`src/rtl/mul_operand_sequencer.sv`:
```
// mul_operand_sequencer: buffers operand pairs and sequences them through a repeated-addition multiplier engine
//   clk, rst_n               rising-edge clock, asynchronous active-low reset
//   in_valid, in_ready       push of operand pair (in_a, in_b) into the FIFO
//   mul_start                one-cycle start pulse to the engine
//   mul_data                 shared operand bus: A in START/LOAD_A, B in LOAD_B/WAIT, 0 otherwise
//   mul_done, mul_product    engine completion level and its result
//   res_valid, res_ready     result handshake carrying res_data and res_timeout
//   fifo_count, busy         FIFO occupancy and non-idle status
module mul_operand_sequencer #(
  parameter int WIDTH = 16,
  parameter int DEPTH = 4,
  parameter int TIMEOUT = 1023
) (
  input  logic                   clk,
  input  logic                   rst_n,
  input  logic                   in_valid,
  output logic                   in_ready,
  input  logic [WIDTH-1:0]       in_a,
  input  logic [WIDTH-1:0]       in_b,
  output logic                   mul_start,
  output logic [WIDTH-1:0]       mul_data,
  input  logic                   mul_done,
  input  logic [WIDTH-1:0]       mul_product,
  output logic                   res_valid,
  input  logic                   res_ready,
  output logic [WIDTH-1:0]       res_data,
  output logic                   res_timeout,
  output logic [$clog2(DEPTH):0] fifo_count,
  output logic                   busy
);
  localparam int AW = $clog2(DEPTH);
  localparam int TW = $clog2(TIMEOUT + 1);
  localparam logic [AW:0] FULL = (AW+1)'(DEPTH);
  localparam logic [TW-1:0] TLAST = TW'(TIMEOUT - 1);
  typedef enum logic [2:0] {IDLE, START, LOAD_A, LOAD_B, WAIT, RESULT} state_t;
  state_t state, state_nxt;
  logic [WIDTH-1:0] mem_a [DEPTH];
  logic [WIDTH-1:0] mem_b [DEPTH];
  logic [AW-1:0] wr_ptr, rd_ptr;
  logic [TW-1:0] tcnt;
  logic push, pop, tmo_hit;
  always_comb begin
    in_ready = fifo_count < FULL;
    push = in_valid && in_ready;
    tmo_hit = tcnt == TLAST;
    pop = 1'b0;
    state_nxt = state;
    case (state)
      IDLE:    state_nxt = (fifo_count != '0) ? START : IDLE;
      START:   state_nxt = LOAD_A;
      LOAD_A:  state_nxt = LOAD_B;
      LOAD_B:  state_nxt = WAIT;
      WAIT: begin
        pop = mul_done || tmo_hit;
        state_nxt = pop ? RESULT : WAIT;
      end
      RESULT:  state_nxt = res_ready ? IDLE : RESULT;
      default: state_nxt = IDLE;
    endcase
  end
  always_comb begin
    mul_start = state == START;
    busy = state != IDLE;
    res_valid = state == RESULT;
    mul_data = (state == START || state == LOAD_A) ? mem_a[rd_ptr] :
               (state == LOAD_B || state == WAIT) ? mem_b[rd_ptr] : '0;
  end
  always_ff @(posedge clk or negedge rst_n) begin
    if (!rst_n) begin
      state <= IDLE;
      wr_ptr <= '0;
      rd_ptr <= '0;
      fifo_count <= '0;
      tcnt <= '0;
      res_data <= '0;
      res_timeout <= 1'b0;
    end else begin
      state <= state_nxt;
      if (push) wr_ptr <= wr_ptr + 1'b1;
      if (pop) rd_ptr <= rd_ptr + 1'b1;
      if (push != pop) fifo_count <= push ? fifo_count + 1'b1 : fifo_count - 1'b1;
      if (state == LOAD_B) tcnt <= '0;
      else if (state == WAIT && !pop) tcnt <= tcnt + 1'b1;
      // done takes priority over an expiring timeout in the same cycle
      if (pop) begin
        res_data <= mul_done ? mul_product : '0;
        res_timeout <= !mul_done;
      end
    end
  end
  always_ff @(posedge clk) begin
    if (push) begin
      mem_a[wr_ptr] <= in_a;
      mem_b[wr_ptr] <= in_b;
    end
  end
endmodule
```
`config.mk`:
```
export PLATFORM = ihp-sg13g2
export DESIGN_NAME = mul_operand_sequencer
export DESIGN_NICKNAME = d
export VERILOG_FILES = /design/src/rtl/mul_operand_sequencer.sv
export SDC_FILE = /design/constraint.sdc
export NUM_CORES = 1
export LEC_CHECK = 0
export BUFFER_PORTS_ARGS = -buffer_cell sg13g2_buf_1
export CAP_MARGIN = 20
export CORE_UTILIZATION = 55
export CTS_BUF_LIST = sg13g2_buf_4
export DETAILED_ROUTE_END_ITERATION = 16
export GPL_TIMING_DRIVEN = 0
export PLACE_DENSITY = 0.87
export SYNTH_ARGS = -nofsm -noshare
export SYNTH_HDL_FRONTEND = slang
export SYNTH_SLANG_ARGS = --single-unit
export TNS_END_PERCENT = 10
```
`constraint.sdc`:
```
create_clock -name clk -period 2.7 [get_ports clk]
set_clock_uncertainty 0.1 [all_clocks]
set_input_delay 0.135 -clock clk [delete_from_list [all_inputs] [get_ports clk]]
set_output_delay 0.135 -clock clk [all_outputs]
set_load 0.005 [all_outputs]
```
# After elaboration in Yosys (flattened, before gate mapping)
# Memory sizes are Yosys's and may differ from the RTL's.
# Index checks and enable logic that the tools add are counted.
[word_totals] ff_bits=37 latch_bits=0 ram_bits=128 mem_bits_ro=0 in_bits=53 out_inout_bits=40 word_cells=46 n_memories=2
[mem_list] memory="mem_a" depth=4 word_bits=16 read_ports=1 rd_ports_with_merged_regs=0 write_ports=1 line="37" source="logic [WIDTH-1:0] mem_a [DEPTH];"
[mem_list] memory="mem_b" depth=4 word_bits=16 read_ports=1 rd_ports_with_merged_regs=0 write_ports=1 line="38" source="logic [WIDTH-1:0] mem_b [DEPTH];"
[op_classes] n_addsub=5 mul=0 div_mod_pow=0 n_lt_le_gt_ge=1 n_eq_ne=7 shift=0 mux=13 n_bitwise=0 reduce_logical=11
[op_table] operator="$mux 16" n=3
[op_table] operator="$mux 10" n=2
[op_table] operator="$pmux 3 s6" n=1
[op_table] operator="$add 10x1->10 const B" n=1
[op_table] operator="$eq 10x10->1 const B" n=1
[op_table] operator="$eq 3x2->1 const B" n=2
[op_table] operator="$eq 3x3->1 const B" n=2
[op_table] operator="$mux 3" n=2
[op_table] operator="$reduce_bool 3->1" n=2
[op_table] operator="$mux 1" n=5
[op_table] operator="$add 2x1->2 const B" n=2
[op_table] operator="$add 3x1->3 const B" n=1
[op_table] operator="$eq 3x1->1 const B" n=1
[op_table] operator="$logic_not 3->1" n=1
[op_table] operator="$logic_or 1x1->1" n=3
[op_table] operator="$lt 3x3->1 const B" n=1
[op_table] operator="$sub 3x1->3 const B" n=1
[op_table] operator="$logic_and 1x1->1" n=2
[op_table] operator="$logic_not 1->1" n=2
[op_table] operator="$reduce_bool 2->1" n=1
[op_table] operator="$ne 1x1->1" n=1

# Depth between registers and ports, before layout
# Gate-level depths: netlist of run 1.
[logic_depth] ltp_word=7 depth_mapped=8

# Worst setup path before layout of run 1
# OpenSTA, ideal clock, no wires.
[synth_timing] path_type="register to output" startpoint="register rd_ptr[0]" endpoint="output port mul_data[14]" t_arrival_ns=1.008 slack_ns=1.457 path_stages_with_launch=6 path_buffers=2 cell_sequence="dfrbpq_1 > buf_4 > buf_1 > mux4_1 > a22oi_1 > inv_1"
[synth_between] elab_chain_cells=3
[synth_lines] item="start: declaration" line="39" source="logic [AW-1:0] wr_ptr, rd_ptr;"
[synth_lines] item="start signal: assignment" line="80" source="if (pop) rd_ptr <= rd_ptr + 1'b1;"
[synth_lines] item="$mem_v2 4x16"
[synth_lines] item="$mux 16" line="66" source="(state == LOAD_B || state == WAIT) ? mem_b[rd_ptr] : '0;"
[synth_lines] item="$mux 16 (*)" line="65" source="mul_data = (state == START || state == LOAD_A) ? mem_a[rd_ptr] :"
[synth_lines] item="end: declaration" line="21" source="output logic [WIDTH-1:0] mul_data,"
# Mark *: on every way between the ends. The rest lies on a longest branch, timed or not.

# Worst setup path in the final report of run 1
[layout_timing] startpoint="register rd_ptr[0]" endpoint="output port mul_data[1]"
# Same word-level chain as after synthesis.

==> out/qor.log, run 1 <==
qor: outcome.status complete, but fails checks
qor: outcome.violations_in_the_final_reports fanout limit
qor: finish.final_nets 922
qor: sta.fanout_violations 1
qor: finish.num-fill-cells 1000
qor: setup_path.path_class reg -> out
qor: logic_synthesis.ys_seq_elements 165
qor: power.p_per_area 452 nW/um2
qor: floorplan.rows 41
qor: sta.clock.fmax 467 MHz
qor: sta.setup_viol_count_final 0
qor: setup_path.worst_r2r_path_depth 8
qor: setup_path.r2r_end mem_b[0][8]
qor: route.drtPass1Iterations 4
qor: setup_path.crit_fanout 8
qor: floorplan.die_y 192 um
qor: logic_synthesis.synth-main-ff-cell dfrbpq_1
qor: logic_synthesis.syn-instance-count 517
qor: route.routed_wire_length_per_instance 29.9 um
qor: setup_path.critical_path.startpoint rd_ptr[0]
qor: min_path.hold_path.startpoint res_timeout
qor: clocking.cts_buffer_depth 3
qor: power.power_frac_seq 58.7%
qor: route.via_per_inst 5.82
qor: sta.final_clock_period_utilization_by_the_worst_path 79.3%
qor: logic_synthesis.syn_area_per_cell 26.2 um2
qor: route.route.vias.total 5076
qor: clocking.worst_setup_hold_path_clk_slew 40 ps
qor: clocking.insertion_delay 390 ps
qor: floorplan.die_width 192 um
qor: route.drt-initial-drc-count 246
qor: setup_path.cp_data_arrival_time 1910 ps
qor: route.drtAntennaViolNets 0
qor: sta.timing.final.hold_violations 0
qor: grt.grt_first_pass_wirelength 40.2 mm
qor: placed_design.final_estimated_routing_congestion_in_global_placement 0.495
qor: clocking.cts_tree done
qor: sta.fin_hold_ws 200 ps
qor: sta.report.final.slew_viol_count 0
qor: min_path.worst_hold_path.endpoint res_timeout
qor: setup_path.required 2470 ps
qor: sta.layout_min_cycle_time 2140 ps
qor: finish.layout-drive-gt1-share 9.52%
qor: finish.footprint_of_the_multi_input_gates 4800 um2
qor: grt.grt_antenna_before_repair 0
qor: floorplan.ports_placed_on_the_boundary 93
qor: clocking.numClockSinks 165
qor: placed_design.portBuffers 92
qor: power.p_leak 577 nW
qor: sta.actual_slew_at_the_worst_max_slew_pin 466 ps
qor: floorplan.initial_core_util 55.8%
qor: grt.globalRouteTotalUtil 9.73%
qor: finish.sequential_cell_area 8080 um2
qor: power.intPower 6.02 mW
qor: clocking.cts_made_buffers 49
qor: logic_synthesis.yosysWarnings 1
qor: logic_synthesis.synth-seq-area-share 59.7%
qor: setup_path.r2r_setup_slack 980 ps
qor: run.maxCapViolations 0
qor: sta.slew_headroom 81.4%
qor: route.routed_wirelength 26.1 mm
qor: finish.flow.area_growth_from_synthesis 25.1%
qor: setup_path.worst_setup_path_end_kind output pin
qor: setup_path.critical_path.reg2reg.startpoint fifo_count[2]
qor: clocking.cts.htree.levels 5
qor: logic_synthesis.synth_top_cell_area_share 59.7%
qor: sta.rsz_0062_raised_after_global_routing no
qor: grt.first_global_vias 5526
qor: floorplan.core-area 24300 um2
qor: power.clockPowerShare 16.5%
qor: clocking.root_buffer buf_4
qor: sta.finalSetupTns 0 ps
qor: logic_synthesis.mappedNetlistArea 13500 um2
qor: placed_design.hpwl 19.2 mm
qor: power.net_switching_component_of_the_power 1.64 mW
qor: floorplan.design.die.area 36800 um2
qor: finish.fin_util 69.8%
qor: logic_synthesis.synth_largest_area_cell dfrbpq_1
qor: power.largest_vdd_supply_drop 5850 uV
qor: min_path.hp-class reg -> reg
qor: setup_path.start_kind flop
qor: power.fin_total_pwr 7.66 mW
qor: logic_synthesis.synthDistinctLibCells 30
qor: min_path.min_path_cells 2
qor: finish.antenna_cells_inserted 0
qor: power.power.switching_fraction 21.4%
qor: grt.largest_net_degree_at_the_start_of_global_routing 17
qor: grt.globalRoute.totalOverflow 0
qor: logic_synthesis.synth_top_cells_by_area dfrbpq_1 60%, mux2_1 18%, mux4_1 9.0%
qor: route.drc_errors_left 0
qor: power.power.combinational.fraction 24.7%
qor: floorplan.tap-cell-count 0
==> metrics by stage <==
step | setup slack (ps) | area (um2) | instances
CTS | 536 | 16900 | 872
global route | 385 | 16900 | 872
finish | 560 | 16900 | 872
detailed placement | 969 | 15300 | 766
floorplan | 1460 | 14500 | 644
global placement | 1140 | 15100 | 736
==> area by class of cell <==
type / instances / share of cell area, %
Multi-Input combinational cell: 278 / 28.4
Sequential cell: 165 / 47.7
Tie cell: 128 / 5.49
Timing Repair Buffer: 174 / 10.2
Inverter: 37 / 1.20
Buffer: 36 / 2.59
Clock inverter: 5 / 0.161
Clock buffer: 49 / 4.20
==> worst max-delay path: stages (launching register included) <==
cell,delay [ps]
dfrbpq_1,180
buf_4,130
buf_1,170
buf_1,410
mux4_1,360
a22oi_1,100
inv_1,70
buf_1,80
==> power by group through the flow <==
stage	logic (mW)	registers, mW	clock network (mW)
final	1.89	4.50	1.27
after CTS	1.90	4.50	1.27
after detailed placement	1.84	4.54	0
after floorplan	1.31	4.45	0
after global placement	1.76	4.49	0
after global routing	2.04	4.55	1.38
==> worst max path at each step <==
stage	slack [ps]	cells past startpoint	endpoint
after CTS	540	7	mul_data[9]
after floorplan	1460	5	mul_data[14]
after global routing	380	10	mul_data[10]
after detailed placement	970	7	mul_data[4]
after global placement	1140	6	mul_data[1]
final	560	7	mul_data[1]
==> layer usage <==
layer	routed length (um)	track usage, %
Metal2	14500	25.5
Metal5	0	0
Metal3	11000	14.5
Metal4	596	0.0848
==> synth_stat cells, types with 4 or more instances <==
library cell and n:
nor2_1 12, nand2_1 9, xnor2_1 7, nand2b_1 5, buf_4 10, buf_8 5
mux4_1 32, mux2_1 131, and2_1 6, o21ai_1 7, buf_2 13, nand4_1 4
a22oi_1 32, xor2_1 6, inv_1 36, dfrbpq_1 165, nor2b_1 5, buf_1 8
==> placed cells by master, fill, tap and decap left out, drive strengths merged <==
master,synthesis,layout
nand3b,3,3
nand3,3,3
nor3,2,2
or2,3,3
buf,36,207
xnor2,7,7
xor2,6,6
and3,2,2
a21oi,1,1
inv,37,42
dlygate4sd3,0,52
nand2b,5,5
nor2b,5,5
nand2,10,10
nor4,6,6
nor2,13,13
and2,6,6
mux2,131,131
dfrbpq,165,165
a22oi,32,32
nand4,4,4
tiehi,1,128
mux4,32,32
o21ai,7,7
==> sequential cells by signal, summed over array words and instances (netlist names) <==
register     flops
mem_a           64
rd_ptr           2
state            3
mem_b           64
res_data        16
tcnt            10
wr_ptr           2
res_timeout      1
fifo_count       3
==> what timing repair did <==
item,4_1_cts,5_1_grt
gates resized for setup,0,0
setup buffers,0,0
setup endpoints to repair,0,0
hold buffers,52,0
hold endpoints to repair,153,0
==> kinds of logic after synthesis <==
family                 share of synthesized area [%]
multiplexers                                    26.6
AND/OR/NAND/NOR                                 4.41
buffers and inverters                           4.75
XOR/XNOR                                        1.39
other                                         0.0536
AO/OA/AOI/OAI                                   3.10
flip-flops                                      59.7
No activity file was read; power rests on OpenSTA's default activity.
==> run 2, diff against run 1 <==
- clock period: 2.7 -> 2.2 ns (I/O delays scaled with it)
==> run 2 against run 1 <==
- the run still ends with fanout limit unresolved
- clock power grew 22%
- cell area is essentially flat
- power grew 23%
- combinational power grew 23%
- count of clock-buffer cells in the layout is the same
- register-to-register slack lost 500 ps
- first-iteration DRC count grew 15%
- highest routed layer unchanged
==> out/qor.log, run 2 (synthesis gave the netlist of run 1 again) <==
qor: outcome.status complete, but fails checks [unchanged]
qor: outcome.violations_in_the_final_reports fanout limit [unchanged]
qor: placed_design.final_estimated_routing_congestion_in_global_placement 0.495 [unchanged]
qor: grt.grt_antenna_before_repair 0 [unchanged]
qor: grt.globalRouteTotalUtil 9.73% [unchanged]
qor: grt.largest_net_degree_at_the_start_of_global_routing 17 [unchanged]
qor: sta.finalSetupTns 0 ps [unchanged]
qor: setup_path.critical_path.reg2reg.startpoint fifo_count[2] [unchanged]
qor: route.drtPass1Iterations 4 [unchanged]
qor: sta.clock.fmax 490 MHz
qor: route.route.metal4.wl 676 um [was 596 um]
qor: clocking.cts_tree done [unchanged]
qor: setup_path.start_kind flop [unchanged]
qor: setup_path.crit_fanout 8 [unchanged]
qor: placed_design.hpwl 19.2 mm [unchanged]
qor: clocking.cts.htree.levels 5 [unchanged]
qor: clocking.cts_buffer_depth 3 [unchanged]
qor: floorplan.die_y 192 um [unchanged]
qor: sta.final_clock_period_utilization_by_the_worst_path 92.7%
qor: power.p_per_area 554 nW/um2 [was 452 nW/um2]
qor: finish.largestRegisters mem_a: 64 flops, mem_b: 64 flops, res_data: 16 flops [unchanged]
qor: setup_path.required 1990 ps [was 2470 ps]
qor: route.via_per_inst 5.79 [was 5.82]
qor: setup_path.path_class reg -> out [unchanged]
qor: sta.timing.final.hold_violations 0 [unchanged]
qor: power.p_leak 577 nW [about the same]
qor: clocking.numClockSinks 165 [unchanged]
qor: clocking.root_buffer buf_4 [unchanged]
qor: route.drt-metal2-wl 14.4 mm [was 14.5 mm]
qor: sta.layout_min_cycle_time 2040 ps
qor: setup_path.worst_r2r_path_depth 8 [unchanged]
qor: floorplan.tap-cell-count 0 [unchanged]
qor: setup_path.cp_data_arrival_time 1830 ps [was 1910 ps]
qor: setup_path.r2r_setup_slack 480 ps [was 980 ps]
qor: setup_path.critical_path.most_common_cell buf_1 [unchanged]
qor: route.wl_metal3 11.0 mm [about the same]
qor: route.routed_wirelength 26.1 mm [about the same]
qor: finish.flow.area_growth_from_synthesis 25.1% [about the same]
qor: finish.final_nets 922 [unchanged]
qor: finish.fin_util 69.8% [about the same]
qor: floorplan.rows 41 [unchanged]
qor: route.drt-initial-drc-count 282 [was 246]
qor: finish.layout.cells.most_common dfrbpq_1 [unchanged]
qor: setup_path.worst_setup_path_end_kind output pin [unchanged]
qor: min_path.hold_path.startpoint mul_product[1] [was res_timeout]
qor: min_path.min_path_cells 4 [was 2]
qor: floorplan.initial_core_util 55.8% [unchanged]
qor: sta.actual_slew_at_the_worst_max_slew_pin 466 ps [about the same]
qor: clocking.post_cts.repair.setup_buffers 0 [unchanged]
qor: sta.fanout_violations 1 [unchanged]
qor: route.routed_wire_length_per_instance 29.9 um [about the same]
qor: min_path.hp-class in -> reg [was reg -> reg]
qor: route.drc_errors_left 0 [unchanged]
qor: floorplan.die_width 192 um [unchanged]
qor: finish.layout-drive-gt1-share 9.98% [was 9.52%]
qor: grt.first_global_vias 5526 [unchanged]
qor: grt.globalRoute.totalOverflow 0 [unchanged]
qor: power.fin_total_pwr 9.39 mW [was 7.66 mW]
qor: clocking.insertion_delay 390 ps [about the same]
qor: setup_path.timing.critical_path.max_delay_family buffers and inverters [unchanged]
qor: power.largest_vdd_supply_drop 7190 uV [was 5850 uV]
qor: run.maxCapViolations 0 [unchanged]
qor: floorplan.core-area 24300 um2 [unchanged]
qor: min_path.worst_hold_path.endpoint res_data[1] [was res_timeout]
qor: floorplan.ports_placed_on_the_boundary 93 [unchanged]
qor: placed_design.portBuffers 92 [unchanged]
qor: setup_path.timing.critical_path.slowest_cell_delay 390 ps [was 410 ps]
qor: setup_path.r2r_end mem_b[0][8] [unchanged]
qor: sta.rsz_0062_raised_after_global_routing no [unchanged]
qor: route.drtAntennaViolNets 0 [unchanged]
qor: clocking.cts_made_buffers 49 [unchanged]
qor: finish.final_cell_mix 165 x dfrbpq_1, 131 x mux2_1, 128 x tiehi, 127 x buf_1, 59 x buf_4 [was 165 x dfrbpq_1, 131 x mux2_1, 130 x buf_1, 128 x tiehi, 59 x buf_4]
qor: floorplan.design.die.area 36800 um2 [unchanged]
qor: setup_path.critical-path-slowest-cell buf_1 [unchanged]
qor: sta.report.final.slew_viol_count 0 [unchanged]
qor: finish.antenna_cells_inserted 0 [unchanged]
qor: grt.grt_first_pass_wirelength 40.2 mm [unchanged]
qor: sta.setup_viol_count_final 0 [unchanged]
qor: setup_path.crit_chain buf_4, buf_2, buf_1, mux4_1, a22oi_1, inv_1, buf_1 [was buf_4, buf_1, buf_1, mux4_1, a22oi_1, inv_1, buf_1]
qor: sta.slew_headroom 81.4% [about the same]
qor: clocking.worst_setup_hold_path_clk_slew 40 ps [about the same]
qor: route.route.vias.total 5050 [was 5076]
qor: setup_path.worst-path-buf-inv 5 [unchanged]
## run 2: how the worst max path moves through the flow
stage,startpoint,slack [ps],end,cells past startpoint
2_1_floorplan,tcnt[2],970,fifo_count[1],6
3_3_place_gp,rd_ptr[0],660,mul_data[1],6
3_5_place_dp,rd_ptr[1],490,mul_data[4],7
4_1_cts,rd_ptr[1],60,mul_data[9],7
5_1_grt,rd_ptr[0],20,mul_data[9],7
6_report,rd_ptr[0],160,mul_data[5],7
## run 2: final cells by class
class                      count  area, um2
sequential                   165       8080
timing repair buffer         174       1740
clock buffer                  49        711
fill                        1001       7310
clock inverter                 5       27.2
inverter                      37        203
multi-input combinational    278       4810
tie                          128        929
buffer                        36        439
## run 2: report_power, final
group,switching [mW],internal [mW],total [mW]
clock network,0.729,0.820,1.55
logic,0.958,1.36,2.32
registers,0.312,5.21,5.52
total,2.00,7.39,9.39
## run 2: worst register-to-register path: stages, from the launching register on
cell and delay, ps:
dfrbpq_1 240, nor2b_1 90, buf_4 130, nor2b_1 140, nor2b_1 130, buf_2 150
buf_8 110, buf_1 280, mux2_1 240
## run 2: what timing repair did
| action | 4_1_cts | 5_1_grt |
|---|---|---|
| hold buffers | 52 | 0 |
| endpoints found under the hold margin | 154 | 0 |
| endpoints found under the setup margin | 0 | 14 |
| gates resized for setup | 0 | 4 |
## run 2: through the flow
stage | cell area, um2 | hold slack (ps) | setup WS (ps) | cells
2_1_floorplan | 14500 | 107 | 966 | 644
3_3_place_gp | 15100 | 174 | 665 | 736
4_1_cts | 16900 | 159 | 60.7 | 872
3_5_place_dp | 15300 | 183 | 494 | 766
5_1_grt | 16900 | 158 | 18.0 | 872
6_report | 16900 | 186 | 161 | 872
## run 2: layer usage
metal	track usage, %	vias to the layer above	share of wire [%]
Metal1	-	2609	-
Metal2	25.5	2350	55
Metal3	14.5	91	42
Metal4	0.0848	0	2.6
Metal5	0	-	0
==> run 3, diff against run 2 <==
- CORE_UTILIZATION: 55 -> 33
- GPL_TIMING_DRIVEN: 0 -> default
- MAX_ROUTING_LAYER: default -> Metal4
- PLACE_DENSITY: 0.87 -> 0.59
==> run 3 against run 2 <==
- the run still ends with fanout limit unresolved
- combinational power decreased by 8%
- final cell count decreased by 1.8%
- non-clock buffer count decreased by 16
- core utilization decreased by 29 points
- critical path depth unchanged
- first-iteration DRC count decreased by 52%
- count of clock-buffer cells in the layout unchanged
- global-route usage decreased by 1.9 points
- maximum frequency increased by 8.8%
==> out/qor.log, run 3 (synthesis gave the netlist of run 1 again) <==
qor: outcome.status complete, but fails checks [unchanged]
qor: outcome.violations_in_the_final_reports fanout limit [unchanged]
qor: clocking.root_buffer buf_4 [unchanged]
qor: route.drt-initial-drc-count 135 [was 282]
qor: finish.footprint_of_the_multi_input_gates 4800 um2 [was 4810 um2]
qor: run.maxCapViolations 0 [unchanged]
qor: power.net_switching_component_of_the_power 1.92 mW [was 2.00 mW]
qor: finish.layout.cells.most_common dfrbpq_1 [unchanged]
qor: sta.finalSetupTns 0 ps [unchanged]
qor: power.power_frac_seq 60.0% [was 58.8%]
qor: setup_path.crit_fanout 7 [was 8]
qor: sta.rsz_0062_raised_after_global_routing no [unchanged]
qor: grt.first_global_vias 5367 [was 5526]
qor: sta.timing.final.hold_violations 0 [unchanged]
qor: route.route.vias.total 4695 [was 5050]
qor: finish.flow.area_growth_from_synthesis 23.0% [was 25.1%]
qor: sta.setup_viol_count_final 0 [unchanged]
qor: floorplan.tap-cell-count 0 [unchanged]
qor: route.drc_errors_left 0 [unchanged]
qor: floorplan.die_y 238 um [was 192 um]
qor: setup_path.timing.critical_path.slowest_cell_delay 250 ps [was 390 ps]
qor: sta.clock.fmax 534 MHz [was 490 MHz]
qor: grt.grt_antenna_before_repair 0 [unchanged]
qor: finish.sequential_cell_area 8080 um2 [unchanged]
qor: setup_path.crit_chain or2_1, nor2_1, or2_1, buf_1, a22oi_1, inv_1, buf_1 [was buf_4, buf_2, buf_1, mux4_1, a22oi_1, inv_1, buf_1]
qor: clocking.worst_setup_hold_path_clk_slew 40 ps [about the same]
qor: clocking.numClockSinks 165 [unchanged]
qor: setup_path.path_class reg -> out [unchanged]
qor: floorplan.die_width 238 um [was 192 um]
qor: clocking.cts_buffer_depth 3 [unchanged]
qor: setup_path.required 1990 ps [about the same]
qor: route.routed_wire_length_per_instance 27.9 um [was 29.9 um]
qor: finish.fin_cells 856 [was 872]
qor: floorplan.ports_placed_on_the_boundary 93 [unchanged]
qor: power.p_leak 1580 nW [was 577 nW]
qor: power.clockPowerShare 16.9% [was 16.5%]
qor: setup_path.r2r_setup_slack 600 ps [was 480 ps]
qor: placed_design.hpwl 17.8 mm [was 19.2 mm]
qor: floorplan.design.die.area 56400 um2 [was 36800 um2]
qor: setup_path.worst_setup_path_end_kind output pin [unchanged]
qor: finish.final_nets 906 [was 922]
qor: route.via_per_inst 5.48 [was 5.79]
qor: setup_path.critical-path-slowest-cell buf_1 [unchanged]
qor: grt.globalRoute.totalOverflow 0 [unchanged]
qor: finish.antenna_cells_inserted 0 [unchanged]
qor: power.intPower 7.32 mW [was 7.39 mW]
qor: sta.actual_slew_at_the_worst_max_slew_pin 447 ps [was 466 ps]
qor: route.routed_wirelength 23.9 mm [was 26.1 mm]
qor: placed_design.preCtsSetupSlack 600 ps [was 494 ps]
qor: finish.layout-drive-gt1-share 7.13% [was 9.98%]
qor: sta.report.final.slew_viol_count 0 [unchanged]
qor: setup_path.cp_data_arrival_time 1660 ps [was 1830 ps]
qor: grt.grt_first_pass_wirelength 36.6 mm [was 40.2 mm]
qor: floorplan.core-area 40500 um2 [was 24300 um2]
qor: clocking.insertion_delay 380 ps [was 390 ps]
qor: clocking.cts.htree.levels 5 [unchanged]
qor: finish.fin_util 41.1% [was 69.8%]
qor: clocking.cts_made_buffers 49 [unchanged]
qor: sta.slew_headroom 82.2% [was 81.4%]
qor: sta.final_clock_period_utilization_by_the_worst_path 85.2% [was 92.7%]
qor: route.drtAntennaViolNets 0 [unchanged]
qor: placed_design.final_estimated_routing_congestion_in_global_placement 0.602 [was 0.495]
qor: clocking.post_cts.repair.setup_buffers 0 [unchanged]
qor: placed_design.post-place-cells 750 [was 766]
qor: sta.postLayoutSetupSlackWorst 326 ps [was 161 ps]
qor: power.power.switching_fraction 20.8% [was 21.3%]
qor: grt.largest_net_degree_at_the_start_of_global_routing 17 [unchanged]
qor: power.largest_vdd_supply_drop 12600 uV [was 7190 uV]
qor: route.drtPass1Iterations 3 [was 4]
qor: sta.layout_min_cycle_time 1870 ps [was 2040 ps]
qor: grt.globalRouteTotalUtil 7.83% [was 9.73%]
qor: clocking.cts_tree done [unchanged]
qor: setup_path.start_kind flop [unchanged]
qor: finish.final_cell_mix 165 x dfrbpq_1, 136 x buf_1, 131 x mux2_1, 128 x tiehi, 52 x dlygate4sd3_1 [was 165 x dfrbpq_1, 131 x mux2_1, 128 x tiehi, 127 x buf_1, 59 x buf_4]
qor: power.power.combinational.fraction 23.1% [was 24.7%]
qor: clocking.cts_resized 0 [unchanged]
qor: floorplan.rows 53 [was 41]
qor: sta.fanout_violations 1 [unchanged]
qor: power.p_per_area 555 nW/um2 [was 554 nW/um2]
qor: placed_design.portBuffers 92 [unchanged]
qor: min_path.hp-class in -> reg [unchanged]
qor: finish.num-fill-cells 2392 [was 1001]
qor: floorplan.initial_core_util 33.4% [was 55.8%]
qor: finish.largestRegisters mem_a: 64 flops, mem_b: 64 flops, res_data: 16 flops [unchanged]
[run 3: power by group through the flow]
stage | Sequential, mW | Combinational (mW) | Clock [mW]
after floorplan | 5.46 | 1.61 | 0
after global placement | 5.60 | 2.10 | 0
after detailed placement | 5.61 | 2.10 | 0
after CTS | 5.56 | 2.17 | 1.60
after global routing | 5.62 | 2.33 | 1.74
final | 5.55 | 2.13 | 1.56
[run 3: cell type report]
type,count,area share (%)
clock buffer,49,4.27
clock inverter,5,0.163
inverter,37,1.22
multi-input combinational,278,28.9
sequential,165,48.6
tie,128,5.58
timing repair buffer,194,11.4
[run 3: final timing paths]
kind | from | to | cells past startpoint
min in group asynchronous | rst_n | tcnt[8] | 2
hold reg to reg | res_timeout | res_timeout | 2
setup reg to reg | tcnt[2] | fifo_count[1] | 6
hold / removal | mul_product[12] | res_data[12] | 4
setup / recovery | state[1] | mul_data[11] | 7
max in group asynchronous | rst_n | res_data[7] | 4
[run 3: worst max-delay path, delay by kind of cell (launching register included)]
| family | cells | cell delay, ps |
|---|---|---|
| and+or+nand+nor | 3 | 480 |
| buffers and inverters | 3 | 390 |
| DFF | 1 | 220 |
| AOI/OAI and AO/OA | 1 | 180 |
[run 3: repair_timing]
item	4_1_cts	5_1_grt
setup endpoints to repair	0	0
endpoints found under the hold margin	155	0
hold buffers	52	0
[run 3: per-layer routing]
metal / up-vias / GRT usage (%) / routed length (um)
Metal1: 2571 / - / -
Metal2: 2112 / 12.6 / 11900
Metal3: 12 / 10.2 / 11900
Metal4: 0 / 0 / 51
Metal5: - / - / 0
[run 3: through the flow]
step	area, um2	hold slack (ps)	power, mW
6_report	16600	184	9.25
5_1_grt	16600	134	9.68
4_1_cts	16600	156	9.33
3_5_place_dp	15100	184	7.71
3_3_place_gp	15100	185	7.71
2_1_floorplan	14500	107	7.08
